<file path="config.mk">
export PLATFORM = asap7
export DESIGN_NAME = pc_if_stage
export DESIGN_NICKNAME = d
export VERILOG_FILES = /design/src/rtl/pc_if_stage.sv
export SDC_FILE = /design/constraint.sdc
export NUM_CORES = 1
export LEC_CHECK = 0
export BUFFER_PORTS_ARGS = -buffer_cell BUFx2_ASAP7_75t_R
export CORE_MARGIN = 1
export CORE_UTILIZATION = 47
export CORNER = BC
export DETAILED_ROUTE_END_ITERATION = 12
export PLACE_DENSITY = 0.84
export REMOVE_ABC_BUFFERS = 1
export SYNTH_ARGS = -nofsm -noshare
export SYNTH_HDL_FRONTEND = slang
export SYNTH_SLANG_ARGS = --single-unit
</file>
<file path="constraint.sdc">
# times in ps, capacitances in fF
create_clock -name clk -period 200 [get_ports clk]
set_clock_uncertainty 10 [all_clocks]
set_input_delay 20 -clock clk [delete_from_list [all_inputs] [get_ports clk]]
set_output_delay 20 -clock clk [all_outputs]
set_load 10 [all_outputs]
</file>
<file path="src/rtl/pc_if_stage.sv">
// Instruction-fetch stage: 11-bit PC register, PC+1 generation and the IF/ID register.
// Optional performance counters are built only when PC_IF_PERF_CNT_EN is defined.
module pc_if_stage #(
  parameter logic [10:0] RESET_PC  = 11'd0,
  parameter logic [31:0] NOP_INSTR = 32'd0
) (
  input  logic        clk,
  input  logic        reset_n,
  input  logic [10:0] pc_siguiente,
  output logic [10:0] pc_mas_uno,
  input  logic        stall,
  input  logic        flush,
  output logic [10:0] imem_addr,
  input  logic [31:0] imem_dato,
  input  logic        imem_listo,
  output logic [31:0] instr_id,
  output logic [10:0] pc_id,
  output logic        valido_id,
  output logic [15:0] cnt_fetch,
  output logic [15:0] cnt_espera
);

  // Handshake: imem_dato is consumed on a rising edge only when imem_listo=1,
  // flush=0 and stall=0; otherwise the memory must keep the word for imem_addr.
  typedef enum logic [1:0] {
    ACT_FETCH = 2'd0,
    ACT_FLUSH = 2'd1,
    ACT_HOLD  = 2'd2,
    ACT_WAIT  = 2'd3
  } act_t;

  logic [10:0] pc;
  act_t        act;

  assign pc_mas_uno = pc + 11'd1;
  assign imem_addr  = pc;

  always_comb begin
    act = ACT_FETCH;
    if (flush)           act = ACT_FLUSH;
    else if (stall)      act = ACT_HOLD;
    else if (!imem_listo) act = ACT_WAIT;
  end

  always_ff @(posedge clk or negedge reset_n) begin
    if (!reset_n) begin
      pc        <= RESET_PC;
      instr_id  <= NOP_INSTR;
      pc_id     <= 11'd0;
      valido_id <= 1'b0;
    end else begin
      case (act)
        ACT_FLUSH: begin
          pc        <= pc_siguiente;
          instr_id  <= NOP_INSTR;
          pc_id     <= 11'd0;
          valido_id <= 1'b0;
        end
        ACT_HOLD: begin
          pc        <= pc;
          instr_id  <= instr_id;
          pc_id     <= pc_id;
          valido_id <= valido_id;
        end
        ACT_WAIT: begin
          // Address stays put so the memory can finish the same fetch.
          pc        <= pc;
          instr_id  <= NOP_INSTR;
          pc_id     <= 11'd0;
          valido_id <= 1'b0;
        end
        default: begin
          pc        <= pc_siguiente;
          instr_id  <= imem_dato;
          pc_id     <= pc_mas_uno;
          valido_id <= 1'b1;
        end
      endcase
    end
  end

`ifdef PC_IF_PERF_CNT_EN
  logic [15:0] fetch_q;
  logic [15:0] espera_q;

  always_ff @(posedge clk or negedge reset_n) begin
    if (!reset_n) begin
      fetch_q  <= 16'd0;
      espera_q <= 16'd0;
    end else begin
      if (act == ACT_FETCH && fetch_q != 16'hFFFF)
        fetch_q <= fetch_q + 16'd1;
      if ((act == ACT_HOLD || act == ACT_WAIT) && espera_q != 16'hFFFF)
        espera_q <= espera_q + 16'd1;
    end
  end

  assign cnt_fetch  = fetch_q;
  assign cnt_espera = espera_q;
`else
  assign cnt_fetch  = 16'd0;
  assign cnt_espera = 16'd0;
`endif

endmodule

</file>
==> results by group, run 1 <==
Clock network
  – Number of buffers created by CTS: 5
  – CTS Sinks: 55
  – Clock Root Buffer: BUFx2
  – Maximum level of the CTS H-tree: 2
  – CTS tree: built
  – Clk Latency, worst-skew pair: 42 ps
  – Largest buffer count on any clock path: 2
  – CTS clk-pin slew, worst paths: 34 ps

Synth
  – Synth top area share: 57.0%
  – Synth Flop Type: DFFASRHQNx1
  – Yosys synthesis warning count: 1
  – Async S/R FF share, synth: 100%
  – Cell count after synthesis: 250
  – Synth Area per Inst: 0.146 um2
  – Register bit total from synthesis: 55
  – Mapped Area: 36.6 um2
  – Count leader, synth: INVx1
  – Synth area leaders: DFFASRHQNx1, AO32x1, BUFx2, INVx1, AO21x1
  – Yosys top cell by area: DFFASRHQNx1
  – Commonest cells in the netlist: INVx1, DFFASRHQNx1, BUFx2
  – Synth unique cells: 17
  – Sequential share of the synthesized area: 57.0%

STA
  – Crit share post-route: 117%
  – RSZ-0062 raised after global routing: yes
  – Final hold vios: 0
  – Fmax: 4.27 GHz
  – Final setup violation count: 9
  – Slew headroom: 76.3%
  – Min setup slack post-route: -34.4 ps
  – Least-Margin Pin Slew: 76.0 ps
  – Final min period: 234 ps
  – Slew Viols, Final: 0
  – Worst hold slack: 7.31 ps

Final layout
  – Synth-to-layout area growth: 63.7%
  – Ant. Diodes: 0
  – Post-layout net count: 610
  – Fraction of layout cells with a size suffix above 1: 50.2%
  – Post-Layout Inst Area: 59.9 um2
  – Multi-input gate area: 9.74 um2
  – Reg area: 20.8 um2
  – Fill cell count: 309

Routing
  – Top Layer Used: M5
  – Wire per inst: 1.62 um
  – Final ANT Viol Nets: 0
  – Total wire length: 1010 um
  – M4 wire length: 140 um
  – Via count: 3551
  – DRC viols: 0
  – Drt initial violations: 65
  – Wire length on M3: 522 um
  – Routed M2 length: 281 um
  – Initial DRT Pass Iterations: 4
  – Vias per Instance: 5.67

Setup path
  – CP top delay family: simple AND/OR/NAND/NOR gates
  – Crit. End Element: output port
  – Crit Path Max Fanout: 6
  – Critical path class: reg2out
  – CP arrival: 204 ps
  – Worst path required time: 170 ps
  – Crit-path cells: OR4x2 > OR3x1 > XNOR2x1 > BUFx6f
  – Slowest-stage cell, CP: DFFASRHQNx1
  – Largest stage delay on the critical path: 48 ps
  – CP Buf/Inv Count: 1
  – Critical Path Source Type: flop

Placement
  – I/O Buffers: 113
  – Post-DP Area: 48.4 um2
  – Pre-CTS setup slack: 7.82 ps
  – DPL Wire Length: 642 um
  – Final Wtd Congestion: 0.560

Pwr
  – PwrDens: 14800 nW/um2
  – Lkg Pwr: 27.7 nW
  – Worst vdd ir: 0.00409 V

Die
  – Starting density of the core: 48.4%
  – Core area: 75.6 um2
  – I/O Pins: 146
  – Chip width: 10.8 um
  – Rows: 32
  – Die area: 117 um2
  – Die Ht: 10.8 um

GRT
  – Pin count of the biggest net entering global routing: 45
  – Vias in the first global route: 3368
  – Total GRT Usage: 10.1%
  – First-pass GRT wire length: 1490 um
  – Total grt overflow: 0

Status
  – Failing checks: setup timing
  – Status: finished with violations

Run
  – Max-cap viol count: 0

Worst hold path
  – Worst min-delay path class: in2reg
[cell usage in the layout (no fill, tap or decap)]
master	count
BUFx2	241
INVx1	57
DFFASRHQNx1	55
TIEHIx1	55
AO32x1	43
TIELOx1	32
BUFx3	19
AO21x1	14
BUFx6f	12
NOR2x1	11
XNOR2x1	4
AND2x2	4
OR4x1	3
OR3x1	3
OAI21x1	2
XNOR2x2	2
OR4x2	1
XOR2x2	1
AND3x1	1
INVx4	1
INVx3	1
[power by group]
group	total (W)	switching (W)	internal [W]	leakage, nW
logic	0.000418	0.000268	0.000150	21.6
registers	0.000302	0.0000104	0.000291	5.82
clock network	0.000167	0.000126	0.0000410	0.332
total	0.000887	0.000405	0.000482	27.7
[stage by stage]
stage / utilization [%] / power, W / TNS (ps) / instances
after global routing: 79.2 / 0.000911 / -267 / 626
final: 79.2 / 0.000887 / -220 / 626
after global placement: 64.0 / 0.000642 / 0 / 480
after detailed placement: 64.0 / 0.000644 / 0 / 480
after CTS: 76.1 / 0.000862 / -203 / 594
after floorplan: - / 0.000552 / -871 / 288
[path summary, 6_finish.rpt]
| check | start | endpoint | slack (ps) | depth (start not counted) |
|---|---|---|---|---|
| max in group asynchronous | reset_n | pc_id[9] | 133 | 5 |
| min reg2reg | pc_id[5] | pc_id[5] | 37 | 2 |
| min | stall | pc_id[1] | 7 | 2 |
| max | imem_addr[0] | pc_mas_uno[9] | -34 | 4 |
| min in group asynchronous | reset_n | imem_addr[1] | 12 | 5 |
| max reg2reg | imem_addr[0] | pc_id[6] | 19 | 4 |
[routing by layer]
layer	GRT usage [%]	up-vias
M1	-	1329
M2	18.4	1814
M3	22.3	325
M4	4.64	83
M5	3.64	0
M6	0	0
M7	0	-
[timing repair]
item | in CTS | in global routing
gates resized for setup | 29 | 2
setup endpoints to repair | 9 | 10
pin swaps | 7 | 8
gates cloned | 0 | 0
hold buffers | 102 | 31
endpoints found under the hold margin | 65 | 14
setup buffers | 5 | 2
[flip-flops by register name, summed over array words and instances, names as in the netlist]
| signal | cells |
|---|---|
| instr_id | 32 |
| imem_addr | 11 |
| pc_id | 11 |
| valido_id | 1 |
[cell type report]
| type | instances | share of cell area (%) |
|---|---|---|
| Inverter | 57 | 4.16 |
| Clock inverter | 2 | 0.268 |
| Multi-Input combinational cell | 89 | 16.3 |
| Tie cell | 87 | 6.35 |
| Clock buffer | 5 | 0.609 |
| Timing Repair Buffer | 267 | 34.4 |
| Tap cell | 64 | 3.12 |
| Sequential cell | 55 | 34.8 |
[cell families after synthesis]
family	synth area share, %
AOI/OAI and AO/OA	17.7
xor gates and xnor gates	3.23
DFF	57.0
buffers and inverters	16.2
and+or+nand+nor	5.66
other	0.239
Power figures use the tool's default switching activity.
==> inputs of run 2 (changes only) <==
Settings changed: MAX_ROUTING_LAYER set to M5.
==> results by group, run 2 (synthesis results as in run 1) <==
Status
  – Status: finished with violations (unchanged)
  – Failing checks: setup timing (unchanged)

Clock network
  – CTS tree: built (unchanged)
  – Number of buffers created by CTS: 5 (unchanged)
  – Maximum level of the CTS H-tree: 2 (unchanged)
  – CTS Sinks: 55 (unchanged)
  – Clk Latency, worst-skew pair: 42 ps (about the same)
  – CTS clk-pin slew, worst paths: 35 ps (was 34 ps)
  – Largest buffer count on any clock path: 2 (unchanged)
  – Clock Root Buffer: BUFx2 (unchanged)

STA
  – Slew Viols, Final: 0 (unchanged)
  – TNS Setup: -232 ps (was -220 ps)
  – Final setup violation count: 9 (unchanged)
  – Crit share post-route: 118% (was 117%)
  – Fmax: 4.23 GHz (was 4.27 GHz)
  – RSZ-0062 raised after global routing: yes (unchanged)
  – Min setup slack post-route: -36.2 ps (was -34.4 ps)
  – Slew headroom: 76.1% (was 76.3%)
  – Final hold vios: 0 (unchanged)
  – Least-Margin Pin Slew: 76.5 ps (was 76.0 ps)
  – Final min period: 236 ps (was 234 ps)

Setup path
  – Slowest-stage cell, CP: DFFASRHQNx1 (unchanged)
  – Critical Path Source Type: flop (unchanged)
  – Critical path class: reg2out (unchanged)
  – Reg2reg path depth: 4 (unchanged)
  – Worst setup path startpoint: imem_addr[3] (was imem_addr[0])
  – RR Endpoint: pc_id[9] (was pc_id[6])
  – Worst path required time: 170 ps (about the same)
  – CP arrival: 206 ps (was 204 ps)
  – R2r setup slk: 16 ps (was 19 ps)
  – Crit-path cells: OR4x2 > OR3x1 > XNOR2x1 > BUFx6f (unchanged)
  – Largest stage delay on the critical path: 49 ps (was 48 ps)
  – Crit. End Element: output port (unchanged)
  – Crit Path Max Fanout: 6 (unchanged)
  – Critical R2R Launch: imem_addr[3] (was imem_addr[0])

Worst hold path
  – Hold path depth: 5 (was 2)
  – Worst min-delay path class: in2reg (unchanged)
  – WHS Endpoint: instr_id[6] (was pc_id[1])
  – Min-delay src: imem_dato[6] (was stall)

Routing
  – Total wire length: 1040 um (was 1010 um)
  – Vias per Instance: 5.76 (was 5.67)
  – Wire per inst: 1.66 um (was 1.62 um)
  – Drt initial violations: 95 (was 65)
  – Via count: 3617 (was 3551)
  – Initial DRT Pass Iterations: 4 (unchanged)
  – Final ANT Viol Nets: 0 (unchanged)
  – DRC viols: 0 (unchanged)

Final layout
  – Most common cell after layout, fill and taps aside: BUFx2 (unchanged)
  – Layout Cells excl Fill: 628 (was 626)
  – Synth-to-layout area growth: 64.1% (was 63.7%)
  – Most frequent cells in the layout: BUFx2, INVx1, DFFASRHQNx1, TIEHIx1, AO32x1 (unchanged)
  – Ant. Diodes: 0 (unchanged)
  – Post-layout net count: 612 (was 610)
  – Fill cell count: 335 (was 309)
  – Top reg by flops: instr_id (unchanged)
  – Max reg flops: 32 (unchanged)
  – Fraction of layout cells with a size suffix above 1: 50.4% (was 50.2%)

GRT
  – Vias in the first global route: 3322 (was 3368)
  – First-pass GRT wire length: 1530 um (was 1490 um)
  – Pin count of the biggest net entering global routing: 45 (unchanged)
  – Total GRT Usage: 13.5% (was 10.1%)
  – Total grt overflow: 0 (unchanged)

Die
  – Die Ht: 10.8 um (unchanged)
  – Chip width: 10.8 um (unchanged)
  – I/O Pins: 146 (unchanged)
  – Core area: 75.6 um2 (unchanged)
  – Starting density of the core: 48.4% (unchanged)
  – Die area: 117 um2 (unchanged)
  – Rows: 32 (unchanged)

Placement
  – DPL Wire Length: 643 um (was 642 um)
  – I/O Buffers: 113 (unchanged)
  – Inst Count DP: 480 (unchanged)
  – Final Wtd Congestion: 0.607 (was 0.560)
  – Pre-CTS setup slack: 7.05 ps (was 7.82 ps)

Pwr
  – PwrDens: 14800 nW/um2 (about the same)
  – Worst vdd ir: 0.00420 V (was 0.00409 V)
  – Lkg Pwr: 27.9 nW (was 27.7 nW)

Run
  – Max-cap viol count: 0 (unchanged)
run 2: changes by cell type in the layout (fill, tap and decap cells not counted), sizes merged:
cell | previous run | this run
BUF | 272 | 274
run 2: metrics by stage:
step / util (%) / power, W / area [um2] / hold slack, ps
6_report: 79.5 / 0.000891 / 60.1 / 10.4
5_1_grt: 79.5 / 0.000916 / 60.1 / 6.19
4_1_cts: 75.9 / 0.000862 / 57.4 / -24.2
3_5_place_dp: 64.0 / 0.000644 / 48.4 / 22.4
3_3_place_gp: 64.0 / 0.000642 / 48.4 / 21.7
2_1_floorplan: - / 0.000552 / 36.9 / -6.90
run 2: how the worst max path moves through the flow:
stage	endpoint	slack (ps)
after floorplan	pc_id[10]	-54
after detailed placement	pc_mas_uno[9]	7
after global routing	pc_mas_uno[9]	-41
after CTS	pc_mas_uno[9]	-35
after global placement	pc_mas_uno[10]	11
final	pc_mas_uno[9]	-36
run 2: routing by layer:
layer  vias up  wire length, um  global-route usage [%]
M1        1334                -                       -
M2        1861              301                    20.1
M3         333              538                    22.9
M4          89              130                    3.47
M5           0               71                    4.01
M6           0                0                       -
M7           -                0                       -
run 2: where the power goes:
part           internal [W]  leakage (nW)  switching (W)  total (W)
registers          0.000291          5.82      0.0000108   0.000302
clock network     0.0000411         0.332       0.000127   0.000168
logic              0.000152          21.7       0.000269   0.000421
total              0.000484          27.9       0.000407   0.000891
run 2: area by class of cell:
class | count | area, um2 | area share [%]
clock buffers | 5 | 0.365 | 0.607
clock inverters | 2 | 0.160 | 0.267
inverters | 57 | 2.49 | 4.15
multi-input cells | 89 | 9.74 | 16.2
flip-flops and latches | 55 | 20.8 | 34.7
well taps | 64 | 1.87 | 3.11
tie cells | 87 | 3.81 | 6.33
repair buffers | 269 | 20.8 | 34.6
run 2: critical path: cells and delay by family (launching register included):
kind | cells | cell delay [ps]
xor+xnor | 1 | 21
buf+inv | 1 | 19
flops | 1 | 49
simple gates | 2 | 72
run 2: what timing repair did:
item / 4_1_cts / 5_1_grt
endpoints found under the setup margin: 9 / 10
hold endpoints to repair: 65 / 10
setup buffers: 3 / 5
pin swaps: 9 / 5
hold buffers: 103 / 30
gates resized for setup: 29 / 2
